This run uses the ASAP7 PDK with modified .lib files. The gates' delay, capacitance and power values were changed, so the results differ from those of the original ASAP7. The other PDK files (.lef, .gds, wire RC) are unchanged.

File: config.mk
export PLATFORM = asap7
export DESIGN_NAME = uart_result_streamer
export DESIGN_NICKNAME = d
export VERILOG_FILES = /design/src/rtl/uart_result_streamer.sv
export SDC_FILE = /design/constraint.sdc
export NUM_CORES = 1
export LEC_CHECK = 0
export BUFFER_PORTS_ARGS = -buffer_cell BUFx2_ASAP7_75t_R
export CORE_MARGIN = 1
export CORE_UTILIZATION = 61
export CORNER = TC
export CTS_BUF_LIST = BUFx8_ASAP7_75t_R
export DETAILED_ROUTE_END_ITERATION = 16
export PLACE_DENSITY = 0.95
export SYNTH_ARGS = -nofsm -noshare
export SYNTH_HDL_FRONTEND = slang
export SYNTH_SLANG_ARGS = --single-unit
export TC_NLDM_LIB_FILES = /design/modified/asap7sc7p5t_AO_RVT_TT_nldm_211120.lib /design/modified/asap7sc7p5t_INVBUF_RVT_TT_nldm_220122.lib /design/modified/asap7sc7p5t_OA_RVT_TT_nldm_211120.lib /design/modified/asap7sc7p5t_SIMPLE_RVT_TT_nldm_211120.lib /design/modified/asap7sc7p5t_SEQ_RVT_TT_nldm_220123.lib
File: constraint.sdc
# times in ps, capacitances in fF
create_clock -name clk -period 540 [get_ports clk]
set_input_delay 0 -clock clk [delete_from_list [all_inputs] [get_ports clk]]
set_output_delay 0 -clock clk [all_outputs]
set_load 2 [all_outputs]
File: src/rtl/uart_result_streamer.sv
// Ships a DIM x DIM result tile to a UART transmitter: header byte, then each element MSB first.
// Define STREAMER_CHECKSUM_EN to append a mod-256 sum of the data bytes after the last data byte.
module uart_result_streamer #(
  parameter int         DIM    = 4,
  parameter int         ELEM_W = 16,
  parameter int         ADDR_W = 4,
  parameter logic [7:0] HEADER = 8'hA5
) (
  input  logic              clk,
  input  logic              reset,
  input  logic              start,
  output logic              mem_rd_en,
  output logic [ADDR_W-1:0] mem_addr,
  input  logic [ELEM_W-1:0] mem_rdata,
  output logic [7:0]        tx_data,
  output logic              tx_load,
  input  logic              tx_status,
  output logic              busy,
  output logic              done,
  output logic [3:0]        state_dbg
);
  localparam int N     = DIM * DIM;
  localparam int BPE   = ELEM_W / 8;
  localparam int CNT_W = $clog2(N + 1);
  localparam int BI_W  = (BPE > 1) ? $clog2(BPE) : 1;

  // Transmitter handshake: a byte is offered only while tx_status=1; tx_load is a single-cycle
  // strobe, the byte counts as taken once tx_status falls, and the transmitter is free again when
  // tx_status rises. tx_data is held from the load strobe until that rise.
  typedef enum logic [3:0] {
    S_IDLE      = 4'd0,
    S_ISSUE     = 4'd1,
    S_WAIT_ACK  = 4'd2,
    S_WAIT_DONE = 4'd3,
    S_NEXT      = 4'd4,
    S_FETCH     = 4'd5,
    S_LATCH     = 4'd6,
`ifdef STREAMER_CHECKSUM_EN
    S_CKSUM     = 4'd7,
`endif
    S_FINISH    = 4'd8
  } state_t;

  state_t            state, state_d;
  logic [CNT_W-1:0]  elem_idx, elem_idx_d;
  logic [BI_W-1:0]   byte_idx, byte_idx_d;
  logic [ELEM_W-1:0] sh, sh_d, sh_shift;
  logic [7:0]        tx_data_d;
  logic              tx_load_d, mem_rd_en_d, busy_d, done_d;
  logic [ADDR_W-1:0] mem_addr_d;
  logic              more_bytes, more_elems;
`ifdef STREAMER_CHECKSUM_EN
  logic [7:0]        cksum, cksum_d;
  logic              is_data, is_data_d, cksum_sent, cksum_sent_d;
`endif

  assign more_bytes = (byte_idx != BI_W'(BPE - 1));
  assign more_elems = (elem_idx != CNT_W'(N));
  assign sh_shift   = sh << 8;
  assign state_dbg  = state;

  always_ff @(posedge clk or posedge reset) begin
    if (reset) begin
      state      <= S_IDLE;
      elem_idx   <= '0;
      byte_idx   <= '0;
      sh         <= '0;
      tx_data    <= 8'h00;
      tx_load    <= 1'b0;
      mem_rd_en  <= 1'b0;
      mem_addr   <= '0;
      busy       <= 1'b0;
      done       <= 1'b0;
`ifdef STREAMER_CHECKSUM_EN
      cksum      <= 8'h00;
      is_data    <= 1'b0;
      cksum_sent <= 1'b0;
`endif
    end else begin
      state      <= state_d;
      elem_idx   <= elem_idx_d;
      byte_idx   <= byte_idx_d;
      sh         <= sh_d;
      tx_data    <= tx_data_d;
      tx_load    <= tx_load_d;
      mem_rd_en  <= mem_rd_en_d;
      mem_addr   <= mem_addr_d;
      busy       <= busy_d;
      done       <= done_d;
`ifdef STREAMER_CHECKSUM_EN
      cksum      <= cksum_d;
      is_data    <= is_data_d;
      cksum_sent <= cksum_sent_d;
`endif
    end
  end

  always_comb begin
    state_d = state;
    case (state)
      S_IDLE:      if (start) state_d = S_ISSUE;
      S_ISSUE:     if (tx_status) state_d = S_WAIT_ACK;
      S_WAIT_ACK:  if (!tx_status) state_d = S_WAIT_DONE;
      S_WAIT_DONE: if (tx_status) state_d = S_NEXT;
      S_NEXT: begin
        if (more_bytes)      state_d = S_ISSUE;
        else if (more_elems) state_d = S_FETCH;
`ifdef STREAMER_CHECKSUM_EN
        else if (!cksum_sent) state_d = S_CKSUM;
`endif
        else                 state_d = S_FINISH;
      end
      S_FETCH:     state_d = S_LATCH;
      S_LATCH:     state_d = S_ISSUE;
`ifdef STREAMER_CHECKSUM_EN
      S_CKSUM:     state_d = S_ISSUE;
`endif
      S_FINISH:    state_d = S_IDLE;
      default:     state_d = S_IDLE;
    endcase
  end

  // Next values of every registered output; done/busy change on entry to FINISH so that done
  // is high only while in FINISH, where start is not sampled.
  always_comb begin
    elem_idx_d   = elem_idx;
    byte_idx_d   = byte_idx;
    sh_d         = sh;
    tx_data_d    = tx_data;
    tx_load_d    = 1'b0;
    mem_rd_en_d  = 1'b0;
    mem_addr_d   = mem_addr;
    busy_d       = busy;
    done_d       = 1'b0;
`ifdef STREAMER_CHECKSUM_EN
    cksum_d      = cksum;
    is_data_d    = is_data;
    cksum_sent_d = cksum_sent;
`endif
    case (state)
      S_IDLE: begin
        if (start) begin
          busy_d       = 1'b1;
          tx_data_d    = HEADER;
          elem_idx_d   = '0;
          byte_idx_d   = BI_W'(BPE - 1);
`ifdef STREAMER_CHECKSUM_EN
          cksum_d      = 8'h00;
          is_data_d    = 1'b0;
          cksum_sent_d = 1'b0;
`endif
        end
      end
      S_ISSUE: begin
        if (tx_status) begin
          tx_load_d = 1'b1;
`ifdef STREAMER_CHECKSUM_EN
          if (is_data) cksum_d = cksum + tx_data;
`endif
        end
      end
      S_NEXT: begin
        if (more_bytes) begin
          sh_d       = sh_shift;
          tx_data_d  = sh_shift[ELEM_W-1 -: 8];
          byte_idx_d = byte_idx + 1'b1;
        end else if (more_elems) begin
          mem_rd_en_d = 1'b1;
          mem_addr_d  = ADDR_W'(elem_idx);
        end
`ifdef STREAMER_CHECKSUM_EN
        else if (!cksum_sent) begin
          busy_d = 1'b1;
        end
`endif
        else begin
          busy_d = 1'b0;
          done_d = 1'b1;
        end
      end
      S_LATCH: begin
        sh_d       = mem_rdata;
        tx_data_d  = mem_rdata[ELEM_W-1 -: 8];
        elem_idx_d = elem_idx + 1'b1;
        byte_idx_d = '0;
`ifdef STREAMER_CHECKSUM_EN
        is_data_d  = 1'b1;
`endif
      end
`ifdef STREAMER_CHECKSUM_EN
      S_CKSUM: begin
        tx_data_d    = cksum;
        is_data_d    = 1'b0;
        cksum_sent_d = 1'b1;
      end
`endif
      default: begin
        tx_load_d = 1'b0;
      end
    endcase
  end
endmodule

File: asap7_excerpts/config.mk
# Excerpt of asap7/config.mk
# The design's config.mk overrides what is set with ?=.
export DONT_USE_CELLS          = *x1p*_ASAP7* *xp*_ASAP7*
export DONT_USE_CELLS          += SDF* ICG*
export PLACE_DENSITY ?= 0.60
export MIN_ROUTING_LAYER       ?= M2
export MIN_CLK_ROUTING_LAYER   ?= M4
export MAX_ROUTING_LAYER       ?= M7
File: asap7_excerpts/tech.lef
# Excerpt of asap7/lef/asap7_tech_1x_201209.lef
LAYER M2
  TYPE ROUTING ;
  DIRECTION HORIZONTAL ;
  WIDTH 0.018 ;
  PITCH 0.045 0.036 ;
END M2
LAYER M3
  TYPE ROUTING ;
  DIRECTION VERTICAL ;
  PITCH 0.036 ;
  WIDTH 0.018 ;
END M3
LAYER M4
  TYPE ROUTING ;
  DIRECTION HORIZONTAL ;
  PITCH 0.048 ;
  WIDTH 0.024 ;
END M4
LAYER M5
  TYPE ROUTING ;
  DIRECTION VERTICAL ;
  PITCH 0.048 ;
  WIDTH 0.024 ;
END M5
LAYER M6
  TYPE ROUTING ;
  DIRECTION HORIZONTAL ;
  PITCH 0.064 ;
  WIDTH 0.032 ;
END M6
LAYER M7
  TYPE ROUTING ;
  DIRECTION VERTICAL ;
  PITCH 0.064 ;
  WIDTH 0.032 ;
  TYPE ROUTING ;
  DIRECTION VERTICAL ;
END M7
# Excerpt of asap7/lef/asap7sc7p5t_28_R_1x_220121a.lef
SITE asap7sc7p5t
  CLASS CORE ;
  SIZE 0.054 BY 0.270 ;
END asap7sc7p5t
File: asap7_excerpts/setRC.tcl
# Excerpt of asap7/setRC.tcl
# Resistance in kohm and capacitance in fF, per um of wire. Final timing uses extracted values instead.
set_layer_rc -layer M2 -resistance 4.62311E-02 -capacitance 1.84542E-01
set_layer_rc -layer M3 -resistance 3.63251E-02 -capacitance 1.53955E-01
set_layer_rc -layer M4 -resistance 2.03083E-02 -capacitance 1.89434E-01
set_layer_rc -layer M5 -resistance 1.93005E-02 -capacitance 1.71593E-01
set_layer_rc -layer M6 -resistance 1.18619E-02 -capacitance 1.76146E-01
set_layer_rc -layer M7 -resistance 1.25311E-02 -capacitance 1.47030E-01
set_wire_rc -signal -resistance 3.23151E-02 -capacitance 1.73323E-01
set_wire_rc -clock -resistance 5.13971E-02 -capacitance 1.44549E-01
File: asap7_excerpts/modified/cells.lib
/* modified .lib: these are not the original PDK's values */
/* Excerpt of the modified library that the flow read. Cells: for some kinds of gate, the type with
   the most total area after synthesis of run 1. It also covers part of the worst setup path after
   synthesis of run 1. Some of that path's arcs have their delay table, with only the index points
   near the path's slews and loads. Of an arc's conditions, only those that set its delay on the
   path are kept. The other tables are samples, cut to their first index points. Units and nominal
   conditions, the same in each file, are given once. Other cells, attributes and tables are
   omitted. */
/* /design/modified/asap7sc7p5t_AO_RVT_TT_nldm_211120.lib (modified) */
library (asap7sc7p5t_AO_RVT_TT_nldm_211120) {
  delay_model : table_lookup;
  capacitive_load_unit (1,ff);
  leakage_power_unit : "1pW";
  time_unit : "1ps";
  voltage_unit : "1V";
  nom_voltage : 0.7;
  lu_table_template (delay_template_7x7_x1) {
    variable_1 : input_net_transition;
    variable_2 : total_output_net_capacitance;
  }
  power_lut_template (power_template_7x7_x1) {
    variable_1 : input_transition_time;
    variable_2 : total_output_net_capacitance;
  }
  cell (AO21x2_ASAP7_75t_R) {
    area : 0.10206;
    pin (Y) {
      direction : output;
      function : "(A1 * A2) + (B)";
      timing () {
        related_pin : "B";
        timing_sense : positive_unate;
        timing_type : combinational;
        when : "(!A1 * A2)";
        cell_fall (delay_template_7x7_x1) {
          index_1 ("5, 10, 20");
          index_2 ("1.44, 2.88");
          values ( \
            "29.175, 33.1819", \
            "30.6239, 34.6293", \
            "33.5678, 37.6007" \
          );
        }
      }
    }
    pin (A1) {
      direction : input;
      capacitance : 0.517395;
    }
    pin (A2) {
      direction : input;
      capacitance : 0.531774;
    }
    pin (B) {
      direction : input;
      capacitance : 0.532375;
    }
  }
  cell (AO221x1_ASAP7_75t_R) {
    area : 0.1458;
    leakage_power () {
      value : 196.158;
    }
    pin (Y) {
      direction : output;
      function : "(A1 * A2) + (B1 * B2) + (C)";
      internal_power () {
        related_pin : "C";
        when : "(!A1 * !A2 * !B1 * !B2)";
        rise_power (power_template_7x7_x1) {
          index_1 ("5, 10");
          index_2 ("0.72, 1.44, 2.88");
          values ( \
            "0.0930829, 0.0968256, 0.100339", \
            "0.0908465, 0.0944286, 0.0981896" \
          );
        }
      }
    }
    pin (A1) {
      direction : input;
      capacitance : 0.438876;
    }
    pin (A2) {
      direction : input;
      capacitance : 0.406974;
    }
    pin (B1) {
      direction : input;
      capacitance : 0.481587;
    }
    pin (B2) {
      direction : input;
      capacitance : 0.451007;
    }
    pin (C) {
      direction : input;
      capacitance : 0.447942;
    }
  }
}
/* /design/modified/asap7sc7p5t_INVBUF_RVT_TT_nldm_220122.lib (modified) */
library (asap7sc7p5t_INVBUF_RVT_TT_nldm_211120) {
  lu_table_template (delay_template_7x7_x1) {
    variable_1 : input_net_transition;
    variable_2 : total_output_net_capacitance;
  }
  power_lut_template (power_template_7x7_x1) {
    variable_1 : input_transition_time;
    variable_2 : total_output_net_capacitance;
  }
  cell (BUFx2_ASAP7_75t_R) {
    area : 0.0729;
    leakage_power () {
      value : 215.553;
    }
    pin (Y) {
      direction : output;
      function : "A";
    }
    pin (A) {
      direction : input;
      capacitance : 0.560993;
    }
  }
  cell (BUFx6f_ASAP7_75t_R) {
    area : 0.1458;
    pin (Y) {
      direction : output;
      function : "A";
      timing () {
        related_pin : "A";
        timing_sense : positive_unate;
        timing_type : combinational;
        cell_rise (delay_template_7x7_x1) {
          index_1 ("5, 10, 20");
          index_2 ("5.76, 11.52, 23.04");
          values ( \
            "19.5059, 24.3537, 33.4136", \
            "21.4735, 26.3283, 35.3874", \
            "25.2307, 30.0653, 39.1164" \
          );
        }
      }
    }
    pin (A) {
      direction : input;
      capacitance : 1.26301;
    }
  }
  cell (INVx1_ASAP7_75t_R) {
    area : 0.04374;
    leakage_power () {
      value : 125.851;
    }
    pin (Y) {
      direction : output;
      function : "!A";
      timing () {
        related_pin : "A";
        timing_sense : negative_unate;
        timing_type : combinational;
        cell_rise (delay_template_7x7_x1) {
          index_1 ("5, 10, 20");
          index_2 ("0.72, 1.44");
          values ( \
            "6.69994, 9.54601", \
            "8.43838, 11.2674", \
            "11.2454, 14.8105" \
          );
        }
      }
      internal_power () {
        related_pin : "A";
        rise_power (power_template_7x7_x1) {
          index_1 ("5, 10");
          index_2 ("0.72, 1.44, 2.88");
          values ( \
            "0.0620038, 0.0636261, 0.0647221", \
            "0.0592809, 0.0608114, 0.0612801" \
          );
        }
      }
    }
    pin (A) {
      direction : input;
      capacitance : 0.644725;
    }
  }
}
/* /design/modified/asap7sc7p5t_OA_RVT_TT_nldm_211120.lib (modified) */
library (asap7sc7p5t_OA_RVT_TT_nldm_211120) {
  lu_table_template (delay_template_7x7_x1) {
    variable_1 : input_net_transition;
    variable_2 : total_output_net_capacitance;
  }
  cell (OA21x2_ASAP7_75t_R) {
    area : 0.10206;
    leakage_power () {
      value : 505.014;
    }
    pin (Y) {
      direction : output;
      function : "(A1 * B) + (A2 * B)";
      timing () {
        related_pin : "A1";
        timing_sense : positive_unate;
        timing_type : combinational;
        cell_rise (delay_template_7x7_x1) {
          index_1 ("5, 10, 20");
          index_2 ("1.44, 2.88, 5.76");
          values ( \
            "28.1868, 33.115, 41.6688", \
            "30.2191, 35.144, 43.6872", \
            "34.6428, 39.4929, 48.0511" \
          );
        }
      }
    }
    pin (A1) {
      direction : input;
      capacitance : 0.521403;
    }
    pin (A2) {
      direction : input;
      capacitance : 0.549798;
    }
    pin (B) {
      direction : input;
      capacitance : 0.538295;
    }
  }
}
/* /design/modified/asap7sc7p5t_SIMPLE_RVT_TT_nldm_211120.lib (modified) */
library (asap7sc7p5t_SIMPLE_RVT_TT_nldm_211120) {
  lu_table_template (delay_template_7x7_x1) {
    variable_1 : input_net_transition;
    variable_2 : total_output_net_capacitance;
  }
  cell (AND2x2_ASAP7_75t_R) {
    area : 0.08748;
    leakage_power () {
      value : 251.64;
    }
    pin (Y) {
      direction : output;
      function : "(A * B)";
    }
    pin (A) {
      direction : input;
      capacitance : 0.608991;
    }
    pin (B) {
      direction : input;
      capacitance : 0.663166;
    }
  }
  cell (AND3x1_ASAP7_75t_R) {
    area : 0.08748;
    pin (Y) {
      direction : output;
      function : "(A * B * C)";
      timing () {
        related_pin : "C";
        timing_sense : positive_unate;
        timing_type : combinational;
        cell_fall (delay_template_7x7_x1) {
          index_1 ("20, 40, 80");
          index_2 ("0.72, 1.44");
          values ( \
            "19.0577, 21.5534", \
            "24.1592, 26.7606", \
            "31.1937, 33.9292" \
          );
        }
      }
    }
    pin (A) {
      direction : input;
      capacitance : 0.743091;
    }
    pin (B) {
      direction : input;
      capacitance : 0.696799;
    }
    pin (C) {
      direction : input;
      capacitance : 0.695885;
    }
  }
  cell (NAND2x1_ASAP7_75t_R) {
    area : 0.08748;
    leakage_power () {
      value : 117.694;
    }
    pin (Y) {
      direction : output;
      function : "(!A) + (!B)";
    }
    pin (A) {
      direction : input;
      capacitance : 1.15851;
    }
    pin (B) {
      direction : input;
      capacitance : 1.15869;
    }
  }
  cell (NAND2x2_ASAP7_75t_R) {
    area : 0.1458;
    pin (Y) {
      direction : output;
      function : "(!A) + (!B)";
      timing () {
        related_pin : "B";
        timing_sense : negative_unate;
        timing_type : combinational;
        cell_fall (delay_template_7x7_x1) {
          index_1 ("10, 20, 40");
          index_2 ("1.44, 2.88, 5.76");
          values ( \
            "8.61136, 10.888, 15.2694", \
            "10.7814, 13.8056, 18.5964", \
            "13.5635, 17.749, 24.2715" \
          );
        }
      }
    }
    pin (A) {
      direction : input;
      capacitance : 2.2488;
    }
    pin (B) {
      direction : input;
      capacitance : 2.38624;
    }
  }
  cell (NOR2x1_ASAP7_75t_R) {
    area : 0.08748;
    leakage_power () {
      value : 183.821;
    }
    pin (Y) {
      direction : output;
      function : "(!A * !B)";
      timing () {
        related_pin : "A";
        timing_sense : negative_unate;
        timing_type : combinational;
        cell_rise (delay_template_7x7_x1) {
          index_1 ("5, 10, 20");
          index_2 ("0.72, 1.44");
          values ( \
            "11.3953, 14.84", \
            "13.2414, 16.7134", \
            "16.1725, 20.0359" \
          );
        }
      }
    }
    pin (A) {
      direction : input;
      capacitance : 0.951292;
    }
    pin (B) {
      direction : input;
      capacitance : 0.966321;
    }
  }
  cell (OR3x1_ASAP7_75t_R) {
    area : 0.08748;
    leakage_power () {
      value : 280.554;
    }
    pin (Y) {
      direction : output;
      function : "(A) + (B) + (C)";
    }
    pin (A) {
      direction : input;
      capacitance : 0.763047;
    }
    pin (B) {
      direction : input;
      capacitance : 0.71345;
    }
    pin (C) {
      direction : input;
      capacitance : 0.713819;
    }
  }
  cell (OR3x2_ASAP7_75t_R) {
    area : 0.10206;
    pin (Y) {
      direction : output;
      function : "(A) + (B) + (C)";
      timing () {
        related_pin : "C";
        timing_sense : positive_unate;
        timing_type : combinational;
        cell_fall (delay_template_7x7_x1) {
          index_1 ("5, 10, 20, 40");
          index_2 ("1.44, 2.88, 5.76");
          values ( \
            "51.8595, 57.9978, 67.7825", \
            "53.5409, 59.6773, 69.4391", \
            "56.5237, 62.6761, 72.4873", \
            "62.2803, 68.4197, 78.2076" \
          );
        }
      }
    }
    pin (A) {
      direction : input;
      capacitance : 0.762983;
    }
    pin (B) {
      direction : input;
      capacitance : 0.710934;
    }
    pin (C) {
      direction : input;
      capacitance : 0.748806;
    }
  }
  cell (TIEHIx1_ASAP7_75t_R) {
    area : 0.04374;
    leakage_power () {
      value : 1.52569;
    }
    pin (H) {
      direction : output;
      function : "1";
    }
  }
  cell (XOR2x2_ASAP7_75t_R) {
    area : 0.16038;
    leakage_power () {
      value : 461.839;
    }
    pin (Y) {
      direction : output;
      function : "(A * !B) + (!A * B)";
      timing () {
        related_pin : "A";
        timing_sense : positive_unate;
        timing_type : combinational;
        when : "!B";
        cell_rise (delay_template_7x7_x1) {
          index_1 ("5, 10, 20");
          index_2 ("1.44, 2.88");
          values ( \
            "20.1577, 23.5763", \
            "21.2133, 24.6296", \
            "23.1706, 26.571" \
          );
        }
      }
    }
    pin (A) {
      direction : input;
      capacitance : 1.11421;
    }
    pin (B) {
      direction : input;
      capacitance : 1.17616;
    }
  }
}
/* /design/modified/asap7sc7p5t_SEQ_RVT_TT_nldm_220123.lib (modified) */
library (asap7sc7p5t_SEQ_RVT_TT_nldm_220123) {
  lu_table_template (delay_template_7x7) {
    variable_1 : input_net_transition;
    variable_2 : total_output_net_capacitance;
  }
  power_lut_template (passive_power_template_7x1) {
    variable_1 : input_transition_time;
  }
  cell (DFFASRHQNx1_ASAP7_75t_R) {
    area : 0.37908;
    leakage_power () {
      value : 412.634;
    }
    pin (QN) {
      direction : output;
      function : "IQN";
      timing () {
        related_pin : "CLK";
        timing_sense : non_unate;
        timing_type : rising_edge;
        cell_rise (delay_template_7x7) {
          index_1 ("5, 10");
          index_2 ("0.72, 1.44");
          values ( \
            "38.9774, 42.9192", \
            "40.2881, 44.2287" \
          );
        }
      }
    }
    pin (CLK) {
      direction : input;
      capacitance : 0.513818;
      internal_power () {
        when : "(!D * !RESETN * !SETN * !QN)";
        rise_power (passive_power_template_7x1) {
          index_1 ("5, 10, 20");
          values ( \
            "0.176229, 0.174311, 0.17109" \
          );
        }
      }
    }
    pin (D) {
      direction : input;
      capacitance : 0.623464;
    }
    pin (RESETN) {
      direction : input;
      capacitance : 0.821167;
    }
    pin (SETN) {
      direction : input;
      capacitance : 1.19819;
    }
    ff (IQN,IQNN) {
      clear : "!SETN";
      clocked_on : "CLK";
      next_state : "!D";
      preset : "!RESETN";
    }
  }
}
Results with the modified .lib:
# Word-level counts from Yosys, hierarchy flattened

Cells that the tools add are included.

Register bits: 34
Bits in latches: 0
Bits in writable memories: 0
ROM bits: 0
Output and inout port bits: 20
Word-level logic and storage cells: 66
Memories: 0

Add/sub/neg operators: 2
Multiply operators: 0
Divide/modulo/power cells: 0
$lt $le $gt $ge: 0
Equal/unequal tests: 14
Shift operators: 0
Multiplexer cells: 28
Bitwise operators: 0
Reduce and logical (&&, ||, !) cells: 12

Operator list:

| operator                                                        | number |
|---|---|
| 4-bit one-hot mux with 7 select lines                           | 1 |
| 4-bit 2-to-1 mux                                                | 6 |
| 8-bit 2-to-1 mux                                                | 3 |
| 8-bit one-hot mux with 3 select lines                           | 1 |
| 8-bit one-hot mux with 2 select lines                           | 1 |
| 2-bit != test, second input constant                            | 7 |
| 4-bit by 3-bit == test with 1-bit output, second input constant | 3 |
| 1-bit 2-to-1 mux                                                | 12 |
| 5-bit one-hot mux with 2 select lines                           | 1 |
| 4-bit by 2-bit == test with 1-bit output, second input constant | 2 |
| 4-bit AND reduction                                             | 2 |
| 2-bit AND reduction                                             | 3 |
| 3-bit AND reduction                                             | 2 |
| 2-bit nonzero test                                              | 3 |
| 5-bit by 1-bit adder with 5-bit output, second input constant   | 1 |
| 5-bit 2-to-1 mux                                                | 1 |
| 5-bit != test, second input constant                            | 1 |
| 4-bit by 1-bit == test with 1-bit output, second input constant | 1 |
| 4-bit logical NOT                                               | 1 |
| 1-bit one-hot mux with 3 select lines                           | 1 |
| 3-bit nonzero test                                              | 1 |
| 1-bit one-hot mux with 2 select lines                           | 1 |
| 1-bit adder, second input constant                              | 1 |

# Longest topological paths before layout

Gate-level depths: netlist of run 1.

Depth after elaboration: 4
Gate-level depth with buffers: 7
Mapped depth without buffers: 5

# Worst setup path after synthesis of run 1

OpenSTA, ideal clock, no wires.

Path type: register to register
Start: register state[3] (netlist: state_dbg[3])
End: register elem_idx[4]
Library setup time: 6.7 ps
Data arrival time: 265.1 ps
Path slack: 268.2 ps
Cell stages (with the launch flop): 7
Path buffers: 1
Cell sequence: DFFASRHQNx1 BUFx6f NAND2x2 OR3x2 OR4x1 AND3x1 AO21x2

Word-level cells in the longest chain between the ends: 3

Ends and longest elaborated chain:

| item                                                                                 | RTL line | RTL |
|---|---|---|
| from (decl)                                                                          | 44       | `state_t state, state_d;` |
| from (signal assigned)                                                               | 80       | `state <= state_d;` |
| 4-bit by 3-bit == test with 1-bit output / 4-bit logical NOT (equally long branches) | 140      | `case (state)` |
| 2-bit nonzero test (no source line) / 2-bit != test (equally long branches)          | --       |  |
| 2-bit AND reduction (no source line)                                                 | --       |  |
| to (signal assigned)                                                                 | 81       | `elem_idx <= elem_idx_d;` |
| to (decl)                                                                            | 45       | `logic [CNT_W-1:0] elem_idx, elem_idx_d;` |

Parallel ways exist; a longest one is shown, timed or not.
A chain may end at the register's enable or synchronous reset.

# Final worst setup path of run 1

Start: register state[2] (netlist: state_dbg[2])
End: register mem_addr[1]

Word-level cells in the longest chain between the ends: 2

Ends and longest elaborated chain:

| item                                     | RTL line | RTL |
|---|---|---|
| 4-bit by 3-bit == test with 1-bit output | 140      |  |
| 3-bit AND reduction (no source line)     | --       |  |
| to (signal assigned)                     | 87       | `mem_addr <= mem_addr_d;` |
| to (decl)                                | 13       | `output logic [ADDR_W-1:0] mem_addr,` |

No other way between the ends.

# Cells and area after synthesis of run 1, for the excerpt's cell types

Cells by type:

| library cell     | number | area of all instances (um^2) |
|---|---|---|
| DFFASRHQNx1      | 34     | 12.889 |
| INVx1            | 43     | 1.881 |
| AO221x1          | 8      | 1.166 |
| BUFx2            | 15     | 1.094 |
| OA21x2           | 7      | 0.714 |
| AND2x2           | 7      | 0.612 |
| AND3x1           | 7      | 0.612 |
| NAND2x1          | 6      | 0.525 |
| OR3x1            | 4      | 0.350 |
| BUFx6f           | 2      | 0.292 |
| NOR2x1           | 3      | 0.262 |
| OR3x2            | 2      | 0.204 |
| XOR2x2           | 1      | 0.160 |
| NAND2x2          | 1      | 0.146 |
| AO21x2           | 1      | 0.102 |
| TIEHIx1          | 1      | 0.044 |
| other types (12) | 37     | 4.039 |
| all cells        | 179    | 25.092 |

# Cell delays on the worst setup path before layout of run 1

OpenSTA, ideal clock, no wires.

Path type: register to register
Clock arrival at the launching flip-flop: 0.0 ps

Arcs:

| library cell | pins      | edges        | input transition (ps) | load (fF) | cell delay (ps) | output arrival (ps) |
|---|---|---|---|---|---|---|
| DFFASRHQNx1  | CLK -> QN | rise -> rise | 0.0                   | 1.26      | 40.6            | 40.6 |
| BUFx6f       | A -> Y    | rise -> rise | 18.6                  | 7.93      | 26.5            | 67.2 |
| NAND2x2      | B -> Y    | rise -> fall | 18.3                  | 2.95      | 13.4            | 80.6 |
| OR3x2        | C -> Y    | fall -> fall | 15.7                  | 3.57      | 63.7            | 144.3 |
| OR4x1        | C -> Y    | fall -> fall | 32.5                  | 2.00      | 71.2            | 215.5 |
| AND3x1       | C -> Y    | fall -> fall | 34.2                  | 0.53      | 22.0            | 237.5 |
| AO21x2       | B -> Y    | fall -> fall | 7.3                   | 0.62      | 27.6            | 265.1 |

Data arrival time: 265.1 ps
Required time: 533.3 ps
Path slack: 268.2 ps

Results with the modified .lib:
==> run metrics, run 1 <==
run status=complete, no violations; post-synth top area share=51.4%; TritonCTS clock tree=built; fraction of final layout cells with drive strength greater than 1=36.1%; final standard cell count with taps included and fillers excluded=309; All-Layer GR Usage=9.35%; Antenna diodes=0; power after layout=287 uW; clk_skew=2.90 ps; Post-Route Setup TNS=0 ps; pin count of the biggest net entering global routing=35; proportion of synthesized chip area in sequential cells=51.4%; measured slew at the worst slew-check pin=124 ps; max cap viols=0; arrival time worst endpoint=336 ps; Cells after DPL=281; leakage power=37.4 nW; post-synthesis cell count=179; warning count from the yosys run=1; worst hold path class=input pin to register; final-report setup violation count=0; maximum clock path buffer count=2; vias in the first global route=1,833; maximum vdd drop=3630 uV; HPWL reported at the end of detailed placement=335 um; simple logic cell fraction of the synthesized area=14.2%; first-iteration detailed-routing DRC count=32; final period utilization=54.9%; critical path fanouts, max=12; clock network latency to the later pin of the worst-skew pair=55 ps; placer's final routability congestion estimate=0.481; combinational family with the most area after synthesis=compound AO/OA/AOI/OAI gates; area inside the core boundary=39.6 um^2; clock sink count=34; Total Die Area=70.8 um^2; First-pass DRT Iterations=4; final design utilization=81.1%; GRT Residual Overflow=0; endpoint type of the worst setup path=register; Filler cells=175; post-synth design cell area=25.1 um^2; wire length of the first global-routing pass=818 um; total of buffers placed on input and output ports=39; number of levels in the clock H-tree=2; worst stage delay on the critical path=77 ps; distinct cell type count of the synthesized netlist=28; minimum period implied by the final worst setup slack=297 ps; Clock Root Buffer=BUFx8_ASAP7_75t_R; Max Slew Vio Count=0; Yosys top cell by area=DFFASRHQNx1_ASAP7_75t_R; Vias=1,919; top post-synthesis cells by area=DFFASRHQNx1_ASAP7_75t_R 51%, INVx1_ASAP7_75t_R 7.5%, AO221x1_ASAP7_75t_R 4.6%; mean post-synth cell area=0.140 um^2; number of nets in the layout=284; DRC errors left=0; Via-to-Cell Ratio=6.21; Core Rows=23; synthesis-stage register bit count=34; kind of cell adding the most delay to the critical path=simple AND/OR/NAND/NOR gates; starting density of the core=63.4%; clock transition at the register clock pins on the worst setup and hold paths after CTS=16 ps; Fmax achieved=3370 MHz; unrepaired setup endpoints after global routing=no; worst path required time=580 ps; Startpoint Class=register; pwr/cell area=8940 nW/um^2; Die X-Extent=8.41 um; final hold violations=0; Routed Antenna Nets=0; CP bufs+invs=1; critical path's slowest cell=DFFASRHQNx1_ASAP7_75t_R; leading cell types in the layout, fill and taps excluded=61 x BUFx2_ASAP7_75t_R, 43 x INVx1_ASAP7_75t_R, 34 x DFFASRHQNx1_ASAP7_75t_R, 34 x TIEHIx1_ASAP7_75t_R; Slew Limit Headroom=61.4%; most common cell after layout, fill and taps aside=BUFx2_ASAP7_75t_R; number of cells upsized or downsized after cts=0; most frequently used flop master after synthesis=DFFASRHQNx1_ASAP7_75t_R; cell breakdown of the critical path=INVx1, AND4x2, NAND2x1, NOR2x1, OA21x2; Area Overhead vs Synth=27.8%; Async SR Flop Fraction=100%; number of CTS-inserted buffers=5; compound-cell area share of the yosys netlist=20.6%; Boundary Pins=40; routed wire length=497 um; die height=8.41 um; area of combinational cells with multiple inputs=8.89 um^2; arithmetic-cell share of the synthesized area counting full adders, half adders and majority gates=0%; post-DR wirelength/cell=1.61 um; area of all sequential standard cells=12.9 um^2; class of the most critical setup path=register to register; synthesized-area fraction occupied by xor and xnor cells=0.639%
## power by group
part	switching (mW)	total, mW	internal [mW]
combinational	0.0763	0.133	0.0568
clock	0.0250	0.0615	0.0365
sequential	0.0244	0.0921	0.0677
## metal layers
metal | part of all wire, % | global-route usage [%] | wire length, um
M4 | 14 | 3.18 | 69
M3 | 52 | 20.1 | 257
M5 | 4.6 | 3.47 | 23
M7 | 0 | 0 | 0
M2 | 29 | 18.9 | 145
M6 | 0 | 0 | 0
## sequential cells by signal, indices dropped and copies added, names as in the netlist
name       count
tx_data        8
elem_idx       5
mem_addr       4
state_dbg      4
done           1
byte_idx       1
tx_load        1
mem_rd_en      1
busy           1
sh             8
## path summary, 6_finish.rpt
path	start	end	slack [ps]	cells past startpoint
max reg2reg	state_dbg[2]$_DFFE_PP0P_	mem_addr[1]$_DFFE_PP0P_	243	5
min reg2reg	tx_data[7]$_DFFE_PP0P_	tx_data[7]$_DFFE_PP0P_	49	1
min	mem_rdata[14]	tx_data[6]$_DFFE_PP0P_	2	3
max in group asynchronous	reset	state_dbg[2]$_DFFE_PP0P_	512	3
max	state_dbg[2]$_DFFE_PP0P_	mem_addr[1]$_DFFE_PP0P_	243	5
min in group asynchronous	reset	tx_data[1]$_DFFE_PP0P_	2	3
## cells by family (layout without fill, tap and decap cells)
group / count (synthesis) / after routing
flops: 34 / 34
compound gates: 45 / 45
simple gates: 38 / 38
buf+inv: 60 / 111
xor+xnor: 1 / 1
other cells: 1 / 34
## what timing repair did
action,in CTS,in global routing
setup buffers,0,0
endpoints found under the hold margin,14,0
hold buffers,22,0
## final cells by class
type / instances / area share, %
Clock buffer: 6 / 3.27
Multi-Input combinational cell: 84 / 27.7
Inverter: 43 / 5.86
Tap cell: 46 / 4.18
Timing Repair Buffer: 62 / 14.1
Tie cell: 34 / 4.64
Sequential cell: 34 / 40.2
## cells in the mapped netlist, types with 2 or more instances
cell / instances
OR3x1_ASAP7_75t_R: 4
NOR2x1_ASAP7_75t_R: 3
INVx1_ASAP7_75t_R: 43
AO221x1_ASAP7_75t_R: 8
BUFx2_ASAP7_75t_R: 15
AND2x2_ASAP7_75t_R: 7
DFFASRHQNx1_ASAP7_75t_R: 34
BUFx6f_ASAP7_75t_R: 2
NAND2x1_ASAP7_75t_R: 6
OAI21x1_ASAP7_75t_R: 4
AO32x1_ASAP7_75t_R: 10
OA21x2_ASAP7_75t_R: 7
OAI22x1_ASAP7_75t_R: 2
AND4x2_ASAP7_75t_R: 3
OR3x2_ASAP7_75t_R: 2
AO21x1_ASAP7_75t_R: 10
AND3x1_ASAP7_75t_R: 7
OA211x2_ASAP7_75t_R: 2
## stage by stage
stage	worst slack (ps)	instance area [um^2]	hold WS (ps)
after floorplan	268	26.5	18.0
after global placement	253	29.4	36.0
after detailed placement	248	29.4	36.3
after CTS	247	32.1	1.24
after global routing	233	32.1	2.24
final	243	32.1	1.88
## worst min-delay path, stage by stage
cell and delay (ps):
BUFx2_ASAP7_75t_R 17, AO221x1_ASAP7_75t_R 27, OA21x2_ASAP7_75t_R 23
Note: power is estimated with default switching activity, not from simulation.
==> run 2, diff against run 1 <==
--- a/config.mk
+++ b/config.mk
@@ -7,11 +7,11 @@
 export LEC_CHECK = 0
 export BUFFER_PORTS_ARGS = -buffer_cell BUFx2_ASAP7_75t_R
 export CORE_MARGIN = 1
-export CORE_UTILIZATION = 61
+export CORE_UTILIZATION = 57
 export CORNER = TC
 export CTS_BUF_LIST = BUFx8_ASAP7_75t_R
 export DETAILED_ROUTE_END_ITERATION = 16
-export PLACE_DENSITY = 0.95
+export PLACE_DENSITY = 0.9
 export SYNTH_ARGS = -nofsm -noshare
 export SYNTH_HDL_FRONTEND = slang
 export SYNTH_SLANG_ARGS = --single-unit
==> constraint.sdc (replaced) <==
# times in ps, capacitances in fF
create_clock -name clk -period 290 [get_ports clk]
set_input_delay 0 -clock clk [delete_from_list [all_inputs] [get_ports clk]]
set_output_delay 0 -clock clk [all_outputs]
set_load 2 [all_outputs]
Results with the modified .lib:
==> run 2 against run 1 <==
Effect of this change: the run now ends with hold timing unresolved; clock skew down 0.24 ps; maximum frequency up 9.2%; critical path depth unchanged; via count up 2.6%; hold slack worse by 2.1 ps; sequential share of layout area down 1.0 points.
==> run metrics, run 2 (same netlist as run 1, synthesis figures left out) <==
run status=finished, violations left; violated checks=hold timing; vias in the first global route=1,795 (-2.1%); final period utilization=93.7% (+39 points); All-Layer GR Usage=8.56% (-0.79 points); DRC errors left=0 (unchanged); critical path fanouts, max=12 (unchanged); area of all sequential standard cells=12.9 um^2 (unchanged); area of combinational cells with multiple inputs=8.89 um^2 (unchanged); Die X-Extent=8.63 um (+2.6%); M4 Use GR=2.50% (-0.68 points); area inside the core boundary=42.7 um^2 (+7.9%); measured slew at the worst slew-check pin=122 ps (-1.96 ps); first-iteration detailed-routing DRC count=53 (+66%); number of CTS-inserted buffers=5 (unchanged); Core Rows=24 (+4.3%); pwr/cell area=16,800 nW/um^2 (+88%); worst stage delay on the critical path=63 ps (-14 ps); Total Die Area=74.5 um^2 (+5.3%); Area Overhead vs Synth=31.3%; number of nets in the layout=292 (+2.8%); post-place setup slack=22.6 ps (-225 ps); R2R Path Start=state_dbg[1]$_DFFE_PP0P_; Max Slew Vio Count=0 (unchanged); M3 demand-to-capacity share in global routing=16.6% (-3.5 points); leading cell types in the layout, fill and taps excluded=62 x BUFx2_ASAP7_75t_R, 44 x INVx1_ASAP7_75t_R, 34 x DFFASRHQNx1_ASAP7_75t_R, 34 x TIEHIx1_ASAP7_75t_R; Via-to-Cell Ratio=6.13 (-1.2%); arrival time worst endpoint=312 ps (-25 ps); worst path required time=330 ps (-249 ps); final hold violations=8 (+8); Boundary Pins=40 (unchanged); endpoint type of the worst setup path=register; critical path's slowest cell=DFFASRHQNx1_ASAP7_75t_R; number of cells upsized or downsized after cts=0 (unchanged); max cap viols=0 (unchanged); TritonCTS clock tree=built; First-pass DRT Iterations=4 (unchanged); leakage power=39.6 nW (+5.8%); starting density of the core=58.8% (-4.6 points); Slew Limit Headroom=62.0% (+0.61 points); first element of the critical path=state_dbg[1]$_DFFE_PP0P_; cell breakdown of the critical path=BUFx3, INVx1, AND2x2, AO221x1, OA21x2; Startpoint Class=register; layer with the highest usage after global routing=M2; clock transition at the register clock pins on the worst setup and hold paths after CTS=17 ps (about the same); unrepaired setup endpoints after global routing=no; placer's final routability congestion estimate=0.511 (+6.2%); most common cell after layout, fill and taps aside=BUFx2_ASAP7_75t_R; class of the most critical setup path=register to register; kind of cell adding the most delay to the critical path=buffers and inverters; fraction of final layout cells with drive strength greater than 1=38.1% (+2.0 points); setup repair bufs after CTS=0 (unchanged); Post-Route Setup TNS=0 ps (unchanged); worst hold path class=input pin to async pin; Vias=1,969 (+2.6%); maximum vdd drop=3670 uV (+1.2%); Worst Hold Slack=-0.247 ps (-2.13 ps); HPWL reported at the end of detailed placement=340 um (+1.5%); Filler cells=183 (+4.6%); Regs by FF count=sh x8, tx_data x8, elem_idx x5; clock network latency to the later pin of the worst-skew pair=55 ps (about the same); final-report setup violation count=0 (unchanged); maximum clock path buffer count=2 (unchanged); CP bufs+invs=2 (+1); Clock Root Buffer=BUFx8_ASAP7_75t_R; Antenna diodes=0 (unchanged); wire length of the first global-routing pass=813 um (-0.61%); die height=8.63 um (+2.6%); clk_skew=2.67 ps (-0.238 ps); post-DR wirelength/cell=1.55 um (-3.9%); Fmax achieved=3680 MHz (+9.2%); PnR worst setup slack=18.4 ps (-225 ps); pin count of the biggest net entering global routing=35 (unchanged); Routed Antenna Nets=0 (unchanged); minimum period implied by the final worst setup slack=272 ps (-25.0 ps); routed wire length=496 um (-0.20%); power after layout=553 uW (+93%); clock sink count=34 (unchanged); total of buffers placed on input and output ports=39 (unchanged); GRT Residual Overflow=0 (unchanged); M2 Resource Use GR=18.3% (-0.61 points); number of levels in the clock H-tree=2 (unchanged)
## run 2: changes by cell type in the layout (fill, tap and decap cells not counted), sizes merged
cell  change
BUF       +8
INV       +2
## run 2: final cells by class
| cell class | instances | share of cell area [%] |
|---|---|---|
| clock inverters | 2 | 0.354 |
| tie cells | 34 | 4.52 |
| flip-flops and latches | 34 | 39.1 |
| clock buffers | 6 | 3.19 |
| well taps | 48 | 4.25 |
| multi-input cells | 84 | 27.0 |
| inverters | 43 | 5.71 |
| repair buffers | 70 | 15.8 |
## run 2: worst paths after layout
check / end / cells past startpoint / slack (ps)
setup / recovery: tx_data[4]$_DFFE_PP0P_ / 5 / 18
hold / removal: tx_data[7]$_DFFE_PP0P_ / 3 / -0.2
setup reg to reg: tx_data[4]$_DFFE_PP0P_ / 5 / 18
hold reg to reg: tx_data[2]$_DFFE_PP0P_ / 1 / 49
max in group asynchronous: sh[2]$_DFFE_PP0P_ / 3 / 262
min in group clk: tx_data[3]$_DFFE_PP0P_ / 3 / 0.1
## run 2: power breakdown
part / switching (mW) / internal, mW
Combinational: 0.157 / 0.118
Sequential: 0.0329 / 0.126
Clock: 0.0505 / 0.0690
## run 2: timing repair
item	4_1_cts	5_1_grt
setup endpoints to repair	0	0
hold buffers	23	0
hold endpoints to repair	15	0
## run 2: layer usage
layer	share of wire (%)	wire length (um)
M2	32	160
M7	0	0
M6	0	0
M5	6.9	34
M3	50	247
M4	11	54
## run 2: through the flow
stage | util [%] | cell area, um^2 | instances | hold WS, ps
2_1_floorplan | - | 26.5 | 212 | 18.0
3_3_place_gp | 70.5 | 30.1 | 290 | 36.1
3_5_place_dp | 70.5 | 30.1 | 290 | 36.2
4_1_cts | 77.2 | 32.9 | 321 | 0.322
5_1_grt | 77.2 | 32.9 | 321 | 0.382
6_report | 77.2 | 32.9 | 321 | -0.247
## run 2: worst min-delay path, stage by stage
cell               delay (ps)
BUFx2_ASAP7_75t_R          17
INVx1_ASAP7_75t_R           7
BUFx3_ASAP7_75t_R          57
==> run 3, diff against run 2 <==
--- a/config.mk
+++ b/config.mk
@@ -5,13 +5,13 @@
 export SDC_FILE = /design/constraint.sdc
 export NUM_CORES = 1
 export LEC_CHECK = 0
-export BUFFER_PORTS_ARGS = -buffer_cell BUFx2_ASAP7_75t_R
 export CORE_MARGIN = 1
-export CORE_UTILIZATION = 57
+export CORE_UTILIZATION = 64
 export CORNER = TC
 export CTS_BUF_LIST = BUFx8_ASAP7_75t_R
 export DETAILED_ROUTE_END_ITERATION = 16
-export PLACE_DENSITY = 0.9
+export DONT_BUFFER_PORTS = 1
+export PLACE_DENSITY = 0.89
 export SYNTH_ARGS = -nofsm -noshare
 export SYNTH_HDL_FRONTEND = slang
 export SYNTH_SLANG_ARGS = --single-unit
Results with the modified .lib:
==> run 3 against run 2 <==
Effect of this change: the run now ends clean; clock power rose by 17%; die area fell by 8.5%; maximum frequency fell by 3.9%; non-clock buffer count fell by 20; critical path depth rose by 1.
==> run metrics, run 3 (same netlist as run 1, synthesis figures left out) <==
fraction of final layout cells with drive strength greater than 1=33.6% (-4.5 points); final hold violations=0 (-8); Post-Route Setup TNS=0 ps (unchanged); layer with the highest usage after global routing=M3; Slew Limit Headroom=71.7% (+9.7 points); wire length of the first global-routing pass=844 um (+3.8%); Max Slew Vio Count=0 (unchanged); area inside the core boundary=36.9 um^2 (-14%); max cap viols=0 (unchanged); total of buffers placed on input and output ports=0 (-100%); clock transition at the register clock pins on the worst setup and hold paths after CTS=17 ps (about the same); Boundary Pins=40 (unchanged); starting density of the core=68.0% (+9.2 points); First-pass DRT Iterations=4 (unchanged); M3 demand-to-capacity share in global routing=20.4% (+3.8 points); R2R Path Start=state_dbg[2]$_DFFE_PP0P_; All-Layer GR Usage=10.2% (+1.6 points); vias in the first global route=1,795 (unchanged); post-place setup slack=15.9 ps (-6.70 ps); setup slack, reg-to-reg=7 ps (-11 ps); worst hold path class=input pin to register; endpoint type of the worst setup path=register; M2 Resource Use GR=20.0% (+1.7 points); number of CTS-inserted buffers=5 (unchanged); Total Die Area=68.2 um^2 (-8.5%); M4 Use GR=4.85% (+2.3 points); Vias=1,947 (-1.1%); final design utilization=85.7% (+8.5 points); HPWL reported at the end of detailed placement=369 um (+8.6%); pwr/cell area=18,000 nW/um^2 (+7.4%); die height=8.26 um (-4.3%); Placed Instance Area=27.1 um^2 (-9.8%); arrival time worst endpoint=323 ps (+11 ps); Core Rows=22 (-8.3%); minimum period implied by the final worst setup slack=283 ps (+11.1 ps); worst path required time=330 ps (about the same); setup repair bufs after CTS=0 (unchanged); Fmax achieved=3540 MHz (-3.9%); final standard cell count with taps included and fillers excluded=297 (-7.5%); Routed Antenna Nets=0 (unchanged); maximum vdd drop=6580 uV (+79%); pin count of the biggest net entering global routing=19 (-46%); Comb power frac=47.3% (-2.3 points); Area Overhead vs Synth=25.9%; hold_sp=mem_rdata[2]; leading cell types in the layout, fill and taps excluded=43 x INVx1_ASAP7_75t_R, 42 x BUFx2_ASAP7_75t_R, 34 x DFFASRHQNx1_ASAP7_75t_R, 34 x TIEHIx1_ASAP7_75t_R; clock network latency to the later pin of the worst-skew pair=55 ps (about the same); critical path fanouts, max=9 (-3); Die X-Extent=8.26 um (-4.3%); Cells after DPL=247 (-15%); maximum clock path buffer count=2 (unchanged); GRT Residual Overflow=0 (unchanged); Antenna diodes=0 (unchanged); clk_skew=2.64 ps (-0.0312 ps); sequential cell fraction of total power=28.2% (-0.5 points); Via-to-Cell Ratio=6.56 (+6.9%); post-route design area=31.6 um^2 (-4.1%); cell-internal power=326 uW (+4.3%); Switching Fraction=42.7% (-0.69 points); unrepaired setup endpoints after global routing=no; final-report setup violation count=0 (unchanged); clock sink count=34 (unchanged); run status=complete, no violations; DRC errors left=0 (unchanged); most common cell after layout, fill and taps aside=INVx1_ASAP7_75t_R; Clk network pwr share=24.6% (+3.0 points); leakage power=37.4 nW (-5.7%); final period utilization=97.5% (+3.8 points); power after layout=569 uW (+3.0%); switching pwr=243 uW (+1.4%); routed wire length=542 um (+9.3%); number of nets in the layout=272 (-6.8%); class of the most critical setup path=register to register; Clock Root Buffer=BUFx8_ASAP7_75t_R; Startpoint Class=register; PnR worst setup slack=7.32 ps (-11.1 ps); number of levels in the clock H-tree=2 (unchanged); first-iteration detailed-routing DRC count=53 (unchanged); Worst Hold Slack=0.166 ps (+0.414 ps); first element of the critical path=state_dbg[2]$_DFFE_PP0P_; post-DR wirelength/cell=1.82 um (+18%); Regs by FF count=sh x8, tx_data x8, elem_idx x5; measured slew at the worst slew-check pin=90.4 ps (-31.2 ps); TritonCTS clock tree=built; placer's final routability congestion estimate=0.500 (-2.1%)
## run 3: power by group through the flow
stage | Combinational [mW] | Sequential [mW] | Clock, mW
floorplan | 0.235 | 0.150 | 0
global placement | 0.229 | 0.159 | 0
detailed placement | 0.236 | 0.161 | 0
CTS | 0.264 | 0.159 | 0.140
global route | 0.281 | 0.162 | 0.145
finish | 0.269 | 0.160 | 0.140
## run 3: path summary, 6_finish.rpt
path                                                 to  cells past startpoint
worst max-delay path             tx_data[6]$_DFFE_PP0P_                      6
worst min-delay path                  sh[2]$_DFFE_PP0P_                      3
worst max register to register   tx_data[6]$_DFFE_PP0P_                      6
worst min register to register   tx_data[7]$_DFFE_PP0P_                      1
max in group asynchronous       elem_idx[1]$_DFFE_PP0P_                      4
min in group asynchronous                done$_DFF_PP0_                      4
## run 3: area by class of cell
class / count / area (um^2)
Tap cell: 44 / 1.28
Clock buffer: 8 / 1.40
Multi-Input combinational cell: 84 / 8.89
Timing Repair Buffer: 50 / 3.76
Sequential cell: 34 / 12.9
Fill cell: 130 / 5.29
Tie cell: 34 / 1.49
Inverter: 43 / 1.88
## run 3: metal layers
| metal | part of all wire (%) | wire length [um] |
|---|---|---|
| M7 | 0 | 0 |
| M6 | 0 | 0 |
| M5 | 6.6 | 36 |
| M4 | 16 | 87 |
| M3 | 50 | 271 |
| M2 | 27 | 147 |
## run 3: critical path: stages, from the launching register on
cell and delay (ps):
DFFASRHQNx1_ASAP7_75t_R 64, BUFx3_ASAP7_75t_R 39, AND3x1_ASAP7_75t_R 26, INVx1_ASAP7_75t_R 8, AO21x1_ASAP7_75t_R 41, INVx1_ASAP7_75t_R 44, OA21x2_ASAP7_75t_R 45
## run 3: repair_timing
action | 4_1_cts | 5_1_grt
endpoints found under the hold margin | 40 | 1
hold buffers | 41 | 1
endpoints found under the setup margin | 0 | 0
gates resized for setup | 0 | 0
